[src/rtl/exe_status_mem_reg_if.sv]
// EXE->MEM pipeline bundle: ALU result and control in, registered copies
// plus the NZCV status, condition check and flag-hazard hint out.
interface exe_status_mem_reg_if #(
  parameter int WIDTH = 32
);
  logic             freeze;
  logic             flush;
  logic             valid_in;
  logic             s_bit_in;
  logic [3:0]       status_in;
  logic [WIDTH-1:0] alu_result_in;
  logic [WIDTH-1:0] val_rm_in;
  logic [3:0]       dest_in;
  logic             wb_en_in;
  logic             mem_r_en_in;
  logic             mem_w_en_in;
  logic [3:0]       cond_in;

  logic [3:0]       status_out;
  logic             carry_out;
  logic             cond_pass;
  logic             flags_pending;
  logic             valid_out;
  logic             wb_en_out;
  logic             mem_r_en_out;
  logic             mem_w_en_out;
  logic [WIDTH-1:0] alu_result_out;
  logic [WIDTH-1:0] val_rm_out;
  logic [3:0]       dest_out;

  // The pipeline register itself.
  modport slave (
    input  freeze, flush, valid_in, s_bit_in, status_in, alu_result_in,
           val_rm_in, dest_in, wb_en_in, mem_r_en_in, mem_w_en_in, cond_in,
    output status_out, carry_out, cond_pass, flags_pending, valid_out,
           wb_en_out, mem_r_en_out, mem_w_en_out, alu_result_out,
           val_rm_out, dest_out
  );

  // The execute stage, decode stage and hazard unit driving it.
  modport master (
    output freeze, flush, valid_in, s_bit_in, status_in, alu_result_in,
           val_rm_in, dest_in, wb_en_in, mem_r_en_in, mem_w_en_in, cond_in,
    input  status_out, carry_out, cond_pass, flags_pending, valid_out,
           wb_en_out, mem_r_en_out, mem_w_en_out, alu_result_out,
           val_rm_out, dest_out
  );
endinterface

[src/rtl/exe_status_mem_reg.sv]
// EXE->MEM pipeline register that also owns the architectural NZCV flags
// and evaluates the ARM condition field of the instruction in decode.
module exe_status_mem_reg #(
  parameter int WIDTH = 32
) (
  input logic                 clk,
  input logic                 rst,
  exe_status_mem_reg_if.slave bus
);

  typedef enum logic [3:0] {
    COND_EQ = 4'b0000, COND_NE = 4'b0001, COND_CS = 4'b0010, COND_CC = 4'b0011,
    COND_MI = 4'b0100, COND_PL = 4'b0101, COND_VS = 4'b0110, COND_VC = 4'b0111,
    COND_HI = 4'b1000, COND_LS = 4'b1001, COND_GE = 4'b1010, COND_LT = 4'b1011,
    COND_GT = 4'b1100, COND_LE = 4'b1101, COND_AL = 4'b1110, COND_NV = 4'b1111
  } cond_e;

  logic [3:0]       status_q;
  logic             valid_q, wb_en_q, mem_r_en_q, mem_w_en_q;
  logic [WIDTH-1:0] alu_result_q, val_rm_q;
  logic [3:0]       dest_q;

  // NOTE: state registers use non-blocking assignments so every register
  // samples pre-edge values regardless of statement order.
  always_ff @(posedge clk) begin
    if (rst) begin
      status_q     <= 4'b0000;
      valid_q      <= 1'b0;
      wb_en_q      <= 1'b0;
      mem_r_en_q   <= 1'b0;
      mem_w_en_q   <= 1'b0;
      alu_result_q <= '0;
      val_rm_q     <= '0;
      dest_q       <= 4'd0;
    end else if (bus.flush) begin
      // Bubble into MEM; the squashed instruction never touches the flags.
      valid_q      <= 1'b0;
      wb_en_q      <= 1'b0;
      mem_r_en_q   <= 1'b0;
      mem_w_en_q   <= 1'b0;
      alu_result_q <= '0;
      val_rm_q     <= '0;
      dest_q       <= 4'd0;
    end else if (!bus.freeze) begin
      valid_q      <= bus.valid_in;
      wb_en_q      <= bus.wb_en_in    & bus.valid_in;
      mem_r_en_q   <= bus.mem_r_en_in & bus.valid_in;
      mem_w_en_q   <= bus.mem_w_en_in & bus.valid_in;
      alu_result_q <= bus.alu_result_in;
      val_rm_q     <= bus.val_rm_in;
      dest_q       <= bus.dest_in;
      if (bus.valid_in && bus.s_bit_in) status_q <= bus.status_in;
    end
  end

  logic flag_n, flag_z, flag_c, flag_v;
  assign {flag_n, flag_z, flag_c, flag_v} = status_q;

  logic pass;

  // NOTE: pass gets a default before the case so no path leaves it
  // unassigned and no latch is inferred.
  always_comb begin
    pass = 1'b0;
    unique case (cond_e'(bus.cond_in))
      COND_EQ: pass = flag_z;
      COND_NE: pass = !flag_z;
      COND_CS: pass = flag_c;
      COND_CC: pass = !flag_c;
      COND_MI: pass = flag_n;
      COND_PL: pass = !flag_n;
      COND_VS: pass = flag_v;
      COND_VC: pass = !flag_v;
      COND_HI: pass = flag_c && !flag_z;
      COND_LS: pass = !flag_c || flag_z;
      COND_GE: pass = (flag_n == flag_v);
      COND_LT: pass = (flag_n != flag_v);
      COND_GT: pass = !flag_z && (flag_n == flag_v);
      COND_LE: pass = flag_z || (flag_n != flag_v);
      COND_AL: pass = 1'b1;
      COND_NV: pass = 1'b0;
      default: pass = 1'b0;
    endcase
  end

  // Decode reads the registered flags directly; the hazard unit covers the
  // in-flight S instruction via flags_pending.
  assign bus.cond_pass      = pass;
  assign bus.flags_pending  = bus.valid_in & bus.s_bit_in & ~bus.flush;
  assign bus.status_out     = status_q;
  assign bus.carry_out      = flag_c;
  assign bus.valid_out      = valid_q;
  assign bus.wb_en_out      = wb_en_q;
  assign bus.mem_r_en_out   = mem_r_en_q;
  assign bus.mem_w_en_out   = mem_w_en_q;
  assign bus.alu_result_out = alu_result_q;
  assign bus.val_rm_out     = val_rm_q;
  assign bus.dest_out       = dest_q;

endmodule
[src/flat_wrapper.sv]
// flat-port wrapper written by rule: the top's interface ports become plain ports
module exe_status_mem_reg_flat 
#(
  parameter int WIDTH = 32
)
  (clk, rst, bus_freeze, bus_flush, bus_valid_in, bus_s_bit_in, bus_status_in, bus_alu_result_in, bus_val_rm_in, bus_dest_in, bus_wb_en_in, bus_mem_r_en_in, bus_mem_w_en_in, bus_cond_in, bus_status_out, bus_carry_out, bus_cond_pass, bus_flags_pending, bus_valid_out, bus_wb_en_out, bus_mem_r_en_out, bus_mem_w_en_out, bus_alu_result_out, bus_val_rm_out, bus_dest_out);
  exe_status_mem_reg_if #(.WIDTH(WIDTH)) bus_i ();
  input logic clk;
  input logic rst;
  input wire logic [$bits(bus_i.freeze)-1:0] bus_freeze;
  input wire logic [$bits(bus_i.flush)-1:0] bus_flush;
  input wire logic [$bits(bus_i.valid_in)-1:0] bus_valid_in;
  input wire logic [$bits(bus_i.s_bit_in)-1:0] bus_s_bit_in;
  input wire logic [$bits(bus_i.status_in)-1:0] bus_status_in;
  input wire logic [$bits(bus_i.alu_result_in)-1:0] bus_alu_result_in;
  input wire logic [$bits(bus_i.val_rm_in)-1:0] bus_val_rm_in;
  input wire logic [$bits(bus_i.dest_in)-1:0] bus_dest_in;
  input wire logic [$bits(bus_i.wb_en_in)-1:0] bus_wb_en_in;
  input wire logic [$bits(bus_i.mem_r_en_in)-1:0] bus_mem_r_en_in;
  input wire logic [$bits(bus_i.mem_w_en_in)-1:0] bus_mem_w_en_in;
  input wire logic [$bits(bus_i.cond_in)-1:0] bus_cond_in;
  output wire logic [$bits(bus_i.status_out)-1:0] bus_status_out;
  output wire logic [$bits(bus_i.carry_out)-1:0] bus_carry_out;
  output wire logic [$bits(bus_i.cond_pass)-1:0] bus_cond_pass;
  output wire logic [$bits(bus_i.flags_pending)-1:0] bus_flags_pending;
  output wire logic [$bits(bus_i.valid_out)-1:0] bus_valid_out;
  output wire logic [$bits(bus_i.wb_en_out)-1:0] bus_wb_en_out;
  output wire logic [$bits(bus_i.mem_r_en_out)-1:0] bus_mem_r_en_out;
  output wire logic [$bits(bus_i.mem_w_en_out)-1:0] bus_mem_w_en_out;
  output wire logic [$bits(bus_i.alu_result_out)-1:0] bus_alu_result_out;
  output wire logic [$bits(bus_i.val_rm_out)-1:0] bus_val_rm_out;
  output wire logic [$bits(bus_i.dest_out)-1:0] bus_dest_out;
  assign bus_i.freeze = bus_freeze;
  assign bus_i.flush = bus_flush;
  assign bus_i.valid_in = bus_valid_in;
  assign bus_i.s_bit_in = bus_s_bit_in;
  assign bus_i.status_in = bus_status_in;
  assign bus_i.alu_result_in = bus_alu_result_in;
  assign bus_i.val_rm_in = bus_val_rm_in;
  assign bus_i.dest_in = bus_dest_in;
  assign bus_i.wb_en_in = bus_wb_en_in;
  assign bus_i.mem_r_en_in = bus_mem_r_en_in;
  assign bus_i.mem_w_en_in = bus_mem_w_en_in;
  assign bus_i.cond_in = bus_cond_in;
  assign bus_status_out = bus_i.status_out;
  assign bus_carry_out = bus_i.carry_out;
  assign bus_cond_pass = bus_i.cond_pass;
  assign bus_flags_pending = bus_i.flags_pending;
  assign bus_valid_out = bus_i.valid_out;
  assign bus_wb_en_out = bus_i.wb_en_out;
  assign bus_mem_r_en_out = bus_i.mem_r_en_out;
  assign bus_mem_w_en_out = bus_i.mem_w_en_out;
  assign bus_alu_result_out = bus_i.alu_result_out;
  assign bus_val_rm_out = bus_i.val_rm_out;
  assign bus_dest_out = bus_i.dest_out;
  exe_status_mem_reg #(.WIDTH(WIDTH)) u_core (.clk(clk), .rst(rst), .bus(bus_i));
endmodule
[config.mk]
export PLATFORM = ihp-sg13g2
export DESIGN_NAME = exe_status_mem_reg_flat
export DESIGN_NICKNAME = d
export VERILOG_FILES = /design/src/rtl/exe_status_mem_reg_if.sv /design/src/rtl/exe_status_mem_reg.sv /design/src/flat_wrapper.sv
export SDC_FILE = /design/constraint.sdc
export NUM_CORES = 1
export LEC_CHECK = 0
export ABC_AREA = 1
export BUFFER_PORTS_ARGS = -buffer_cell sg13g2_buf_2
export CAP_MARGIN = 25
export CORE_MARGIN = 20
export CORE_UTILIZATION = 50
export CTS_CLUSTER_DIAMETER = 30
export DETAILED_ROUTE_END_ITERATION = 10
export PLACE_DENSITY = 0.9
export REMOVE_ABC_BUFFERS = 1
export SYNTH_ARGS = -nofsm -noshare
export SYNTH_HDL_FRONTEND = slang
export SYNTH_SLANG_ARGS = --single-unit
[constraint.sdc]
create_clock -name clk -period 1.54 [get_ports clk]
set_input_delay 0.308 -clock clk [delete_from_list [all_inputs] [get_ports clk]]
set_output_delay 0.308 -clock clk [all_outputs]
set_load 0.05 [all_outputs]
[ihp-sg13g2_excerpts/config.mk]
# Excerpt of ihp-sg13g2/config.mk
# The design's config.mk overrides what is set with ?=.
export DONT_USE_CELLS += \
sg13g2_lgcp_1 \
sg13g2_sighold \
sg13g2_slgcp_1 \
sg13g2_dfrbp_2
export MIN_ROUTING_LAYER    ?= Metal2
export MAX_ROUTING_LAYER    ?= Metal5
[ihp-sg13g2_excerpts/tech.lef]
# Excerpt of ihp-sg13g2/lef/sg13g2_tech.lef
LAYER Metal1
  TYPE ROUTING ;
  DIRECTION HORIZONTAL ;
  PITCH 0.42 ;
  WIDTH 0.16 ;
END Metal1
LAYER Metal2
  TYPE ROUTING ;
  DIRECTION VERTICAL ;
  PITCH 0.48 ;
  WIDTH 0.20 ;
END Metal2
LAYER Metal3
  TYPE ROUTING ;
  DIRECTION HORIZONTAL ;
  PITCH 0.42 ;
  WIDTH 0.20 ;
END Metal3
LAYER Metal4
  TYPE ROUTING ;
  DIRECTION VERTICAL ;
  PITCH 0.48 ;
  WIDTH 0.20 ;
END Metal4
LAYER Metal5
  TYPE ROUTING ;
  DIRECTION HORIZONTAL ;
  PITCH 0.42 ;
  WIDTH 0.20 ;
END Metal5
# Excerpt of ihp-sg13g2/lef/sg13g2_stdcell.lef
SITE CoreSite
  CLASS CORE ;
  SIZE 0.48 BY 3.78 ;
END CoreSite
[ihp-sg13g2_excerpts/setRC.tcl]
# Excerpt of ihp-sg13g2/setRC.tcl
# Resistance in kohm and capacitance in pF, per um of wire. Final timing uses extracted values instead.
set_layer_rc -layer Metal2 -resistance 2.53519E-03 -capacitance 1.69121E-04
set_layer_rc -layer Metal3 -resistance 1.54329E-03 -capacitance 1.82832E-04
set_layer_rc -layer Metal4 -resistance 6.31424E-04 -capacitance 1.66454E-04
set_layer_rc -layer Metal5 -resistance 6.84051E-04 -capacitance 8.57431E-05
set_wire_rc -signal -resistance 2.07259E-03 -capacitance 1.73072E-04
set_wire_rc -clock -resistance 2.48603E-03 -capacitance 1.44812E-04
[ihp-sg13g2_excerpts/cells.lib]
/* Excerpt of the cell library that the flow read, with its values unchanged. It holds, for a
   selection of cell families, the type with the most instances after synthesis of run 1. Some cells
   of the worst setup path after synthesis of run 1 are included. Delay tables are given for some
   arcs of that path, cut to the rows and columns near its slews and loads. Where several tables fit
   an arc's edges, the slowest sets its delay; tables that set no delay on this path are left out.
   Other cells, attributes and tables are omitted. */
/* ihp-sg13g2/lib/sg13g2_stdcell_typ_1p20V_25C.lib */
library (sg13g2_stdcell_typ_1p20V_25C) {
  delay_model : table_lookup;
  capacitive_load_unit (1,pf);
  leakage_power_unit : "1pW";
  time_unit : "1ns";
  voltage_unit : "1V";
  input_threshold_pct_fall : 50;
  input_threshold_pct_rise : 50;
  nom_temperature : 25;
  nom_voltage : 1.2;
  output_threshold_pct_fall : 50;
  output_threshold_pct_rise : 50;
  slew_lower_threshold_pct_fall : 20;
  slew_lower_threshold_pct_rise : 20;
  slew_upper_threshold_pct_fall : 80;
  slew_upper_threshold_pct_rise : 80;
  operating_conditions (sg13g2_stdcell_typ_1p20V_25C) {
    process : 1;
    temperature : 25;
    voltage : 1.2;
  }
  lu_table_template (TIMING_DELAY_7x7ds1) {
    variable_1 : input_net_transition;
    variable_2 : total_output_net_capacitance;
  }
  cell (sg13g2_a21oi_1) {
    area : 9.072;
    cell_leakage_power : 114.477;
    pin (Y) {
      direction : "output";
      function : "!((A1*A2)+B1)";
    }
    pin (A1) {
      direction : "input";
      capacitance : 0.00301392;
      rise_capacitance : 0.00298592;
      fall_capacitance : 0.00304192;
    }
    pin (A2) {
      direction : "input";
      capacitance : 0.00304949;
      rise_capacitance : 0.00309582;
      fall_capacitance : 0.00300316;
    }
    pin (B1) {
      direction : "input";
      capacitance : 0.00287829;
      rise_capacitance : 0.0029488;
      fall_capacitance : 0.00280779;
    }
  }
  cell (sg13g2_buf_2) {
    area : 9.072;
    cell_leakage_power : 181.545;
    pin (X) {
      direction : "output";
      function : "A";
    }
    pin (A) {
      direction : "input";
      capacitance : 0.00261926;
      rise_capacitance : 0.002663;
      fall_capacitance : 0.00257552;
    }
  }
  cell (sg13g2_dfrbpq_1) {
    area : 48.9888;
    cell_leakage_power : 510.516;
    pin (Q) {
      direction : "output";
      function : "IQ";
      timing () {
        related_pin : "CLK";
        timing_sense : non_unate;
        timing_type : rising_edge;
        cell_rise (TIMING_DELAY_7x7ds1) {
          index_1 ("0.0186, 0.0966");
          index_2 ("0.0648, 0.108");
          values ( \
            "0.336742, 0.456284", \
            "0.374646, 0.494267" \
          );
        }
      }
    }
    pin (CLK) {
      direction : "input";
      capacitance : 0.00276968;
      rise_capacitance : 0.00296935;
      fall_capacitance : 0.00253673;
    }
    pin (D) {
      direction : "input";
      capacitance : 0.00141962;
      rise_capacitance : 0.00140953;
      fall_capacitance : 0.00142972;
    }
    pin (RESET_B) {
      direction : "input";
      capacitance : 0.00508666;
      rise_capacitance : 0.00509659;
      fall_capacitance : 0.00507838;
    }
    ff (IQ,IQN) {
      clear : "RESET_B'";
      clocked_on : "CLK";
      next_state : "D";
    }
  }
  cell (sg13g2_inv_1) {
    area : 5.4432;
    cell_leakage_power : 63.0032;
    pin (Y) {
      direction : "output";
      function : "!(A)";
    }
    pin (A) {
      direction : "input";
      capacitance : 0.00286745;
      rise_capacitance : 0.0029192;
      fall_capacitance : 0.00281571;
    }
  }
  cell (sg13g2_nand2_1) {
    area : 7.2576;
    pin (Y) {
      direction : "output";
      function : "!(A*B)";
      timing () {
        related_pin : "A";
        timing_sense : negative_unate;
        timing_type : combinational;
        cell_fall (TIMING_DELAY_7x7ds1) {
          index_1 ("0.0186, 0.0966, 0.174");
          index_2 ("0.001, 0.0234, 0.039, 0.0648");
          values ( \
            "0.0301493, 0.124142, 0.187883, 0.29313", \
            "0.0529312, 0.165599, 0.230177, 0.335584", \
            "0.0657727, 0.201198, 0.27019, 0.377409" \
          );
        }
      }
    }
    pin (A) {
      direction : "input";
      capacitance : 0.00288593;
      rise_capacitance : 0.00292764;
      fall_capacitance : 0.00284422;
    }
    pin (B) {
      direction : "input";
      capacitance : 0.00297812;
      rise_capacitance : 0.00309603;
      fall_capacitance : 0.0028602;
    }
  }
  cell (sg13g2_nand3_1) {
    area : 9.072;
    pin (Y) {
      direction : "output";
      function : "!(A*B*C)";
      timing () {
        related_pin : "A";
        timing_sense : negative_unate;
        timing_type : combinational;
        cell_rise (TIMING_DELAY_7x7ds1) {
          index_1 ("0.0186, 0.0966, 0.174");
          index_2 ("0.001, 0.0234");
          values ( \
            "0.0256186, 0.0893872", \
            "0.0492942, 0.132368", \
            "0.0610425, 0.166523" \
          );
        }
      }
      timing () {
        related_pin : "B";
        timing_sense : negative_unate;
        timing_type : combinational;
        cell_rise (TIMING_DELAY_7x7ds1) {
          index_1 ("0.0186, 0.0966, 0.174");
          index_2 ("0.001, 0.0234");
          values ( \
            "0.0295372, 0.0930953", \
            "0.057047, 0.136423", \
            "0.0721303, 0.171405" \
          );
        }
      }
    }
    pin (A) {
      direction : "input";
      capacitance : 0.00287977;
      rise_capacitance : 0.00291574;
      fall_capacitance : 0.0028438;
    }
    pin (B) {
      direction : "input";
      capacitance : 0.00300949;
      rise_capacitance : 0.00311491;
      fall_capacitance : 0.00290407;
    }
    pin (C) {
      direction : "input";
      capacitance : 0.00297917;
      rise_capacitance : 0.00310025;
      fall_capacitance : 0.00285809;
    }
  }
  cell (sg13g2_o21ai_1) {
    area : 9.072;
    cell_leakage_power : 126.64;
    pin (Y) {
      direction : "output";
      function : "!((A1+A2)*B1)";
    }
    pin (A1) {
      direction : "input";
      capacitance : 0.00337155;
      rise_capacitance : 0.00346418;
      fall_capacitance : 0.00327892;
    }
    pin (A2) {
      direction : "input";
      capacitance : 0.0033406;
      rise_capacitance : 0.00352754;
      fall_capacitance : 0.00315366;
    }
    pin (B1) {
      direction : "input";
      capacitance : 0.00320963;
      rise_capacitance : 0.00329962;
      fall_capacitance : 0.00311964;
    }
  }
  cell (sg13g2_xor2_1) {
    area : 14.5152;
    pin (X) {
      direction : "output";
      function : "(A^B)";
      timing () {
        related_pin : "A";
        timing_sense : positive_unate;
        timing_type : combinational;
        when : "!B";
        cell_rise (TIMING_DELAY_7x7ds1) {
          index_1 ("0.0966, 0.174, 0.3294");
          index_2 ("0.001, 0.0234");
          values ( \
            "0.108702, 0.241829", \
            "0.133612, 0.266107", \
            "0.170334, 0.302101" \
          );
        }
      }
    }
    pin (A) {
      direction : "input";
      capacitance : 0.00574527;
      rise_capacitance : 0.00581365;
      fall_capacitance : 0.00567688;
    }
    pin (B) {
      direction : "input";
      capacitance : 0.00513561;
      rise_capacitance : 0.00521677;
      fall_capacitance : 0.00505445;
    }
  }
}
## Word level (Yosys, flattened, before mapping)

Index checks and enable logic that the tools add are counted.

| storage, ports and cells | value |
|---|---|
| bits in registers | 76 |
| input port bits | 85 |
| output and inout bits | 79 |

| cells by class | value |
|---|---|
| equality and inequality tests | 17 |
| multiplexer cells | 1 |
| bitwise operators | 7 |
| reduce and logical (&&, ||, !) cells | 12 |

Operators with widths:

| kind | count |
|---|---|
| $eq 4x4->1 const B | 8 |
| $eq 4x3->1 const B | 4 |
| $pmux 1 s16 | 1 |
| $eq 4x2->1 const B | 2 |
| $and 1x1->1 | 5 |
| $eq 4x1->1 const B | 1 |
| $logic_not 1->1 | 4 |
| $logic_not 4->1 | 1 |
| $logic_and 1x1->1 | 3 |
| $reduce_and 3->1 | 1 |
| $logic_or 1x1->1 | 2 |
| $not 1->1 | 2 |
| $reduce_or 2->1 | 1 |
| $eq 1x1->1 | 1 |
| $ne 1x1->1 | 1 |

## Depth between registers and ports, before layout

Gate-level depths: netlist of run 1.

| depth | value |
|---|---|
| depth in word-level cells | 3 |
| gate-level depth with buffers | 8 |
| mapped depth without buffers | 8 |

## Least setup slack after synthesis of run 1

OpenSTA, ideal clock, no wires.

| path | value |
|---|---|
| path type | register to output |
| start point | reg u_core.status_q[3] (netlist: u_core.bus.status_out[3]) |
| end point | out bus_cond_pass |
| arrival time | 971 ps |
| required time | 1232 ps |
| setup slack | 261 ps |
| stages on the path, launching flop included | 7 |
| buffers on the path | 0 |
| cell sequence | dfrbpq_1 > xor2_1 > nand2_1 > nand3_1 > nand2_1 > nand3_1 > nand2_1 |

| on the way | value |
|---|---|
| word-level cells in the longest chain between the ends | 3 |
| elaborated cells on any way between the ends | 6 |

RTL lines:

| what | line | RTL |
|---|---|---|
| start, declared | exe_status_mem_reg.sv:18 | `logic [3:0] status_q;` |
| start signal, assigned | exe_status_mem_reg.sv:52 | `if (bus.valid_in && bus.s_bit_in) status_q <= bus.status_in;` |
| $ne 1x1->1 or $eq 1x1->1 (tied branches) | -- |  |
| $logic_or 1x1->1 or $logic_and 1x1->1 (tied branches) | exe_status_mem_reg.sv:79, exe_status_mem_reg.sv:78 |  |
| $pmux 1 s16 * | exe_status_mem_reg.sv:65 | `unique case (cond_e'(bus.cond_in))` |
| end, declared | flat_wrapper.sv:24 | `output wire logic [$bits(bus_i.cond_pass)-1:0] bus_cond_pass;` |

Mark *: on every way between the ends. The rest lies on a longest branch, timed or not.

## Worst setup path after layout of run 1

| path | value |
|---|---|
| start point | reg u_core.status_q[0] (netlist: u_core.bus.status_out[0]) |
| end point | out bus_cond_pass |

Same word-level chain as after synthesis.

## Use of the excerpt's cells after synthesis of run 1

Cells by type:

| library cell | count | area of all instances (um^2) |
|---|---|---|
| dfrbpq_1 | 76 | 3723.1 |
| a21oi_1 | 75 | 680.4 |
| o21ai_1 | 75 | 680.4 |
| inv_1 | 75 | 408.2 |
| buf_2 | 17 | 154.2 |
| nand2_1 | 10 | 72.6 |
| nand3_1 | 3 | 27.2 |
| xor2_1 | 2 | 29.0 |
| types not in the excerpt (13) | 35 | 400.9 |
| total | 368 | 6176.1 |

## Worst setup path after synthesis of run 1, arc by arc

OpenSTA, ideal clock, no wires.

| start of the path | value |
|---|---|
| path type | register to output |
| launch clock arrival | 0.0000 ns |

Arc by arc:

| library cell | arc | transitions | input transition (ns) | fanout | load (pF) | arc delay (ns) | arrival at the output (ns) |
|---|---|---|---|---|---|---|---|
| dfrbpq_1 | CLK -> Q | rise -> rise | 0.0000 | 5 | 0.0675 | 0.3351 | 0.3351 |
| xor2_1 | A -> X | rise -> rise | 0.2798 | 2 | 0.0086 | 0.2036 | 0.5387 |
| nand2_1 | A -> Y | rise -> fall | 0.1227 | 1 | 0.0028 | 0.0672 | 0.6059 |
| nand3_1 | A -> Y | fall -> rise | 0.0479 | 1 | 0.0029 | 0.0406 | 0.6465 |
| nand2_1 | A -> Y | rise -> fall | 0.0337 | 1 | 0.0029 | 0.0429 | 0.6894 |
| nand3_1 | B -> Y | fall -> rise | 0.0321 | 1 | 0.0029 | 0.0400 | 0.7294 |
| nand2_1 | A -> Y | rise -> fall | 0.0357 | 1 | 0.0500 | 0.2420 | 0.9714 |

| at the end point | value |
|---|---|
| arrival time | 0.9714 ns |
| required time | 1.2320 ns |
| setup slack | 0.2606 ns |

==> run summary, run 1 <==
First-pass GRT wire length: 21.9 mm
Post-route insts no fill: 646
Die Span Y: 151 um
Flop2flop setup slack: 990 ps
Comb power frac: 10.4%
Least-Margin Pin Slew: 187 ps
Area grow syn2layout: 40.3%
CORE AREA: 11700 um^2
Library cells used by synthesis: 21
Clock power frac: 28.2%
GP Congestion: 0.597
Fillcell total: 540
Ys flop type: dfrbpq_1
Hold WC Path Type: in -> reg
Register area share after synthesis: 60.3%
Max_cap viols: 0
Max-slew headroom: 92.5%
RSZ-0062 raised after global routing: no
Remaining DRCs: 0
Mapped Cells: 368
Yosys top cell area share: 60.3%
Post-DRT Antenna Nets: 0
Main area contributors after synthesis: dfrbpq_1 (60%), a21oi_1 (11%), o21ai_1 (11%), inv_1 (6.6%), buf_2 (2.5%)
Detail Placement HPWL: 12.5 mm
Vias/cell: 4.80
Fin. max-slew vios: 0
Synth area leader: dfrbpq_1
Final setup fails: 0
Cell Area, Synth: 6180 um^2
Antenna diode count: 0
DP Cell Count: 620
Sequential share of power: 61.3%
GRT Resource Usage Total: 8.78%
CP max FO: 5
Htree depth: 4
Metal3 wire len: 6.65 mm
Overall routed net length: 14.7 mm
1st-pass router iterations: 4
Top Ports: 164
Fin crit period: 1440 ps
Crit path kind: reg -> out
CP required: 1230 ps
Full die area: 22800 um^2
Initial Util: 52.6%
Crit share post-route: 93.7%
Peak VDD IR: 7020 uV
Worst skew pair latency: 330 ps
NumNets Final: 729
Root Buffer: buf_4
DR WL Metal4: 170 um
WL per Instance: 22.8 um
Tap cells: 0
Clock sink count: 76
Max-fanout violation count: 1
Drt initial violations: 115
CP startpoint kind: flop
Largest net degree at the start of global routing: 17
Vias in the first global route: 3272
# rows: 28
Metal2 wire length: 7.89 mm
PortBufs: 163
Syn_area_per_cell: 16.8 um^2
Tot Pwr: 4.55 mW
Sw Ratio: 18.5%
Layout cell share with drive strength beyond 1: 30.0%
Hold Vio Cnt, Final: 0
Lkg Pwr: 246 nW
P_int: 3.71 mW
CTS Buffer Depth: 2
Fin Setup TNS: 0 ps
Most frequent cell after synthesis: dfrbpq_1
CTS buffer count: 17
#FFs+latches synth: 76
Failing checks: max-fanout violations
CP Capture Type: output port
Hold slack: 145 ps
Data arrival, critical path: 1130 ps
Outcome: finished, violations left
Initial antenna violation count: 0
Yosys synthesis warning count: 1
Pre-CTS setup slack: 241 ps
GRT overflow: 0
Die width: 151 um
Max Fclk: 693 MHz
Worst setup margin: 97.0 ps
Sw Pwr: 0.840 mW
Clock slew seen by the registers of the worst setup and hold paths: 30 ps
Final setup skew: 0 ps
CTS tree: built
Synth cell count leaders: dfrbpq_1 (76), a21oi_1 (75), inv_1 (75), o21ai_1 (75), buf_2 (17)
Via count: 3103
Cell area power density: 525 nW/um^2
-- per-stage QoR --
step / instance area, um^2 / utilization [%]
6_report: 8670 / 73.8
5_1_grt: 8670 / 73.8
4_1_cts: 8610 / 73.3
3_5_place_dp: 8190 / 69.8
3_3_place_gp: 8190 / 69.8
2_1_floorplan: 6430 / -
-- logic make-up after synthesis --
family | Yosys count | share of synthesized area, %
xor gates and xnor gates | 3 | 0.705
buffers and inverters | 101 | 11.6
DFF | 76 | 60.3
AOI/OAI and AO/OA | 153 | 22.6
other | 1 | 0.118
and+or+nand+nor | 34 | 4.76
-- sequential cells by signal (all words and copies together) (netlist names) --
signal                     flops
u_core.bus.alu_result_out     32
u_core.bus.val_rm_out         32
u_core.bus.dest_out            4
u_core.bus.status_out          4
u_core.bus.mem_r_en_out        1
u_core.bus.mem_w_en_out        1
u_core.bus.valid_out           1
u_core.bus.wb_en_out           1
-- critical path, cell delays in order, from the launching register on --
cell      delay, ps
dfrbpq_2        200
buf_1            80
xnor2_1          90
nand2_1          40
nand3_1         100
nand2_1          60
nand3_1         100
nand2_2          50
buf_8            90
-- power by group through the flow --
stage / registers, mW / clock network, mW / logic (mW)
3_3_place_gp: 2.81 / 0 / 0.445
6_report: 2.79 / 1.29 / 0.474
3_5_place_dp: 2.82 / 0 / 0.458
4_1_cts: 2.79 / 1.32 / 0.460
2_1_floorplan: 2.94 / 0 / 0.138
5_1_grt: 2.80 / 1.38 / 0.512
-- area by class of cell --
type                       count  area [um^2]  share of cell area, %
clock buffer                  17          392                   4.52
clock inverter                 4         21.8                  0.251
inverter                      77          423                   4.88
multi-input combinational    190         1730                   20.0
sequential                    76         3730                   43.0
tie                           76          552                   6.37
timing repair buffer         206         1820                   21.0
-- final timing paths --
check	from	endpoint	cells after the start
max	u_core.bus.status_out[0]	bus_cond_pass	8
min	bus_val_rm_in[2]	u_core.bus.val_rm_out[2]	3
max reg2reg	u_core.bus.status_out[3]	u_core.bus.status_out[3]	3
min reg2reg	u_core.bus.valid_out	u_core.bus.valid_out	2
-- placed cells by master (no fill, tap or decap) --
cell type / count
buf_1: 40
nor3_1: 3
a21oi_1: 75
o21ai_1: 75
buf_4: 2
nand3_1: 3
nand2_2: 4
a22oi_1: 3
nor2_2: 2
nand3b_1: 2
inv_1: 79
nor2_1: 10
nand2_1: 9
dfrbpq_1: 74
xor2_1: 2
tiehi: 76
nand2b_2: 1
dfrbpq_2: 2
buf_8: 17
inv_2: 2
buf_2: 164
xnor2_1: 1
-- metal layers --
metal	global-route usage, %	vias to the layer above	share of wire [%]
Metal1	-	1725	-
Metal2	21.9	1339	54
Metal3	14.1	37	45
Metal4	0	2	1.2
Metal5	0	-	0.061
-- timing repair --
item	4_1_cts	5_1_grt
gates resized for setup	0	5
hold buffers	0	0
setup buffers	0	5
setup endpoints to repair	0	1
Note: power is estimated with default switching activity, not from simulation.
==> inputs of run 2 (changes only) <==
- ABC_AREA: 1 -> default
==> run summary, run 2 <==
DP Cell Count: 610
Fin Setup TNS: -23.6 ps
Top Ports: 164
Max Fclk: 640 MHz
Least-Margin Pin Slew: 196 ps
GP Congestion: 0.597
Most frequent cells in the layout: buf_2 (166), tiehi (76), nand2_1 (74), dfrbpq_1 (74)
Crit path kind: reg -> out
Via count: 3042
Final setup skew: 0 ps
Data arrival, critical path: 1260 ps
CTS tree: built
CTS Buffer Depth: 2
Crit share post-route: 102%
Sequential cell area: 3730 um^2
Root Buffer: buf_4
Crit path from: u_core.bus.status_out[3]
CORE AREA: 11700 um^2
Register area share after synthesis: 60.1%
Die width: 151 um
Max-slew headroom: 92.2%
Yosys synthesis warning count: 1
Mux contribution to synthesized area: 0.615%
FF-to-FF path depth: 3
Max-fanout violation count: 1
Clock power frac: 29.0%
Synth area leader: dfrbpq_1
Initial Util: 52.8%
Critical R2R Launch: u_core.bus.status_out[0]
Synth cell count leaders: dfrbpq_1 (76), nand2_1 (74), a21oi_1 (73), nand2b_1 (73), buf_1 (14)
RSZ-0062 raised after global routing: yes
Post-DRT Antenna Nets: 0
End of the critical path: bus_cond_pass
CP max FO: 4
NumNets Final: 717
Sw Pwr: 0.782 mW
CP required: 1230 ps
Hold_buf cts: 0
Remaining DRCs: 0
First-pass GRT wire length: 22.9 mm
Die Span Y: 151 um
GRT overflow: 0
WL per Instance: 23.4 um
Vias/cell: 4.80
Worst skew pair latency: 330 ps
Area grow syn2layout: 40.6%
1st-pass router iterations: 4
Post-synthesis compound-gate area fraction: 12.2%
Cell area power density: 514 nW/um^2
CP Capture Type: output port
Hold Vio Cnt, Final: 0
Worst setup margin: -23.6 ps
Sw Ratio: 17.5%
PortBufs: 163
Post-synthesis xor/xnor area fraction: 1.17%
Area taken by multi-input logic gates: 2180 um^2
Fin. max-slew vios: 0
Drt initial violations: 121
Sequential share of power: 61.6%
Clock slew seen by the registers of the worst setup and hold paths: 30 ps
Most common cell after layout, fill and taps aside: buf_2
GRT Resource Usage Total: 8.91%
Cell Area, Synth: 6200 um^2
#FFs+latches synth: 76
Library cells used by synthesis: 24
Flop2flop setup slack: 980 ps
Largest net degree at the start of global routing: 17
Htree depth: 4
Reg-to-reg critical path endpoint: u_core.bus.status_out[0]
Max_cap viols: 0
P_int: 3.69 mW
Fin crit period: 1560 ps
Vias in the first global route: 3318
Post-Place Cell Area: 8270 um^2
Finished Cell Area: 8710 um^2
Outcome: finished, violations left
Initial antenna violation count: 0
Tap cells: 0
# rows: 28
Lkg Pwr: 241 nW
Peak VDD IR: 9010 uV
Fillcell total: 546
CTS buffer count: 17
Detail Placement HPWL: 12.3 mm
Ys flop type: dfrbpq_1
Overall routed net length: 14.8 mm
Syn_area_per_cell: 17.4 um^2
Failing checks: max-fanout violations, negative setup slack
Hold WC Path Type: in -> reg
Simple-Gate Fraction of Synth Area: 21.2%
Full die area: 22900 um^2
Main area contributors after synthesis: dfrbpq_1 (60%), a21oi_1 (11%), nand2b_1 (11%), nand2_1 (8.7%), buf_1 (1.6%)
Largest family of logic cells by synthesized area: simple AND/OR/NAND/NOR gates
Comb power frac: 9.3%
Most frequent cell after synthesis: dfrbpq_1
Yosys top cell area share: 60.1%
Final setup fails: 1
Layout cell share with drive strength beyond 1: 29.7%
Antenna diode count: 0
Clock sink count: 76
Pre-CTS setup slack: 154 ps
Mapped Cells: 356
Post-route insts no fill: 634
Tot Pwr: 4.48 mW
CP startpoint kind: flop
==> run 2: area by class of cell <==
type / instances / share of cell area (%)
multi-input cells: 249 / 25.0
clock inverters: 4 / 0.250
flip-flops and latches: 76 / 42.8
tie cells: 76 / 6.33
inverters: 4 / 0.250
clock buffers: 17 / 4.50
repair buffers: 208 / 20.9
==> run 2: per-layer routing <==
layer   up-vias  wire, um  part of all wire (%)  track usage [%]
Metal3       36      6300                    42             13.7
Metal5        -         0                     0                0
Metal4        0       131                  0.88                0
Metal1     1696         -                     -                -
Metal2     1310      8400                    57             23.1
==> run 2: power by group through the flow <==
stage	registers, mW	logic [mW]	clock network (mW)
2_1_floorplan	2.87	0.125	0
3_3_place_gp	2.78	0.398	0
3_5_place_dp	2.78	0.410	0
4_1_cts	2.76	0.414	1.32
5_1_grt	2.76	0.454	1.39
6_report	2.76	0.417	1.30
==> run 2: repair_timing <==
item	CTS	global route
setup buffers	3	0
pin swaps	1	0
gates resized for setup	3	1
setup endpoints to repair	1	1
==> run 2: how the worst min path moves through the flow <==
stage	cells after the start	startpoint	slack, ps	to
2_1_floorplan	1	rst	360	u_core.bus.status_out[0]
3_3_place_gp	2	u_core.bus.val_rm_out[11]	290	u_core.bus.val_rm_out[11]
3_5_place_dp	2	u_core.bus.alu_result_out[25]	290	u_core.bus.alu_result_out[25]
4_1_cts	2	rst	120	u_core.bus.status_out[1]
5_1_grt	2	rst	110	u_core.bus.status_out[1]
6_report	2	rst	120	u_core.bus.status_out[0]
==> run 2: logic make-up (layout without fill, tap and decap cells) <==
kind of cell	after synthesis	after routing
AND/OR/NAND/NOR	160	160
AO/OA/AOI/OAI	82	82
flip-flops	76	76
buffers and inverters	30	233
XOR/XNOR	5	5
multiplexers	2	2
other	1	76
==> run 2: critical path, cell delays in order (launching register included) <==
cell and delay (ps):
dfrbpq_2 200, xor2_1 150, mux2_2 210, o21ai_1 90
nand2b_1 70, o21ai_1 50, buf_4 150
==> run 2: per-stage QoR <==
step	hold slack (ps)	util, %
2_1_floorplan	361	-
3_3_place_gp	285	70.5
3_5_place_dp	291	70.5
4_1_cts	115	74.2
5_1_grt	112	74.3
6_report	124	74.3
==> inputs of run 3 (changes only) <==
- REMOVE_ABC_BUFFERS: 1 -> default
==> run summary, run 3 (synthesized netlist as in run 2, its figures left out) <==
Outcome: finished, violations left
Failing checks: max-fanout violations, negative setup slack
Final setup skew: 0 ps
Fin. max-slew vios: 0
Least-Margin Pin Slew: 194 ps
Htree depth: 4
GRT Resource Usage Total: 8.65%
Root Buffer: buf_4
Overall routed net length: 14.7 mm
Clock power frac: 28.9%
Worst setup margin: -11.8 ps
WL per Instance: 23.2 um
CP required: 1230 ps
Area taken by multi-input logic gates: 2180 um^2
Layout cell share with drive strength beyond 1: 29.8%
PortBufs: 163
Post-DRT Antenna Nets: 0
Remaining DRCs: 0
1st-pass router iterations: 4
Max-slew headroom: 92.3%
Initial antenna violation count: 0
Hold slack: 129 ps
Vias in the first global route: 3242
Lkg Pwr: 245 nW
Crit share post-route: 101%
# rows: 28
CP max FO: 3
Drt initial violations: 118
Data arrival, critical path: 1240 ps
Sw Ratio: 17.3%
Sequential share of power: 61.8%
Peak VDD IR: 6570 uV
Most common cell after layout, fill and taps aside: buf_2
Tap cells: 0
Hold Vio Cnt, Final: 0
Full die area: 22900 um^2
CORE AREA: 11700 um^2
CP startpoint kind: flop
CTS tree: built
RSZ-0062 raised after global routing: yes
Most frequent cells in the layout: buf_2 (166), tiehi (76), nand2_1 (74), dfrbpq_1 (74)
Largest net degree at the start of global routing: 17
Cell area power density: 513 nW/um^2
Sw Pwr: 0.773 mW
CP Capture Type: output port
Hold_buf cts: 0
Worst skew pair latency: 330 ps
Area grow syn2layout: 40.3%
Fillcell total: 522
Max Fclk: 644 MHz
Tot Pwr: 4.46 mW
Fin Setup TNS: -11.8 ps
Top Ports: 164
Die Span Y: 151 um
Post-Place Cell Area: 8250 um^2
Detail Placement HPWL: 12.3 mm
Comb power frac: 9.3%
Max_cap viols: 0
GP Congestion: 0.595
P_int: 3.69 mW
Sequential cell area: 3730 um^2
CTS buffer count: 17
Max-fanout violation count: 1
Final setup fails: 1
NumNets Final: 714
Vias/cell: 4.90
Crit path kind: reg -> out
GRT overflow: 0
Antenna diode count: 0
Clock sink count: 76
Die width: 151 um
Via count: 3095
Initial Util: 52.8%
Finished Cell Area: 8690 um^2
First-pass GRT wire length: 22.0 mm
Post-Route Utilization: 74.1%
Hold WC Path Type: in -> reg
Clock slew seen by the registers of the worst setup and hold paths: 30 ps
Fin crit period: 1550 ps
CTS Buffer Depth: 2
==> run 3: area by class of cell <==
type	instances	area share (%)
Clock buffer	17	4.51
Inverter	4	0.250
Sequential cell	76	42.9
Multi-Input combinational cell	249	25.1
Tie cell	76	6.35
Timing Repair Buffer	205	20.7
Clock inverter	4	0.250
==> run 3: path summary, 6_finish.rpt <==
path	cells after the start	slack, ps	to	from
setup / recovery	6	-10	bus_cond_pass	u_core.bus.status_out[3]
hold / removal	2	130	u_core.bus.status_out[2]	rst
setup reg to reg	3	950	u_core.bus.status_out[0]	u_core.bus.status_out[0]
hold reg to reg	2	300	u_core.bus.alu_result_out[30]	u_core.bus.alu_result_out[30]
==> run 3: timing repair <==
item,4_1_cts,5_1_grt
setup buffers,3,0
endpoints found under the hold margin,0,0
resized for setup,3,1
setup endpoints to repair,1,1
pin swaps,1,0
==> run 3: worst max-delay path: stages, from the launching register on <==
cell and delay (ps):
dfrbpq_2 200, xor2_1 140, mux2_2 200, o21ai_1 90
nand2b_1 70, o21ai_1 50, buf_4 160
==> run 3: power by group through the flow <==
stage	registers, mW	logic, mW	clock network [mW]
6_report	2.76	0.415	1.29
3_3_place_gp	2.78	0.396	0
3_5_place_dp	2.79	0.408	0
2_1_floorplan	2.87	0.162	0
5_1_grt	2.76	0.449	1.39
4_1_cts	2.76	0.411	1.31
==> run 3: stage by stage <==
stage | std cells | worst slack [ps]
final | 631 | -11.8
after global routing | 631 | -73.1
after CTS | 631 | -16.5
after detailed placement | 607 | 154
after global placement | 607 | 192
after floorplan | 431 | 36.5
==> run 3: routing by layer <==
layer   global-route usage (%)  wire length (um)
Metal2                    22.5              8110
Metal3                    13.3              6310
Metal4                       0               237
Metal5                       0                 0
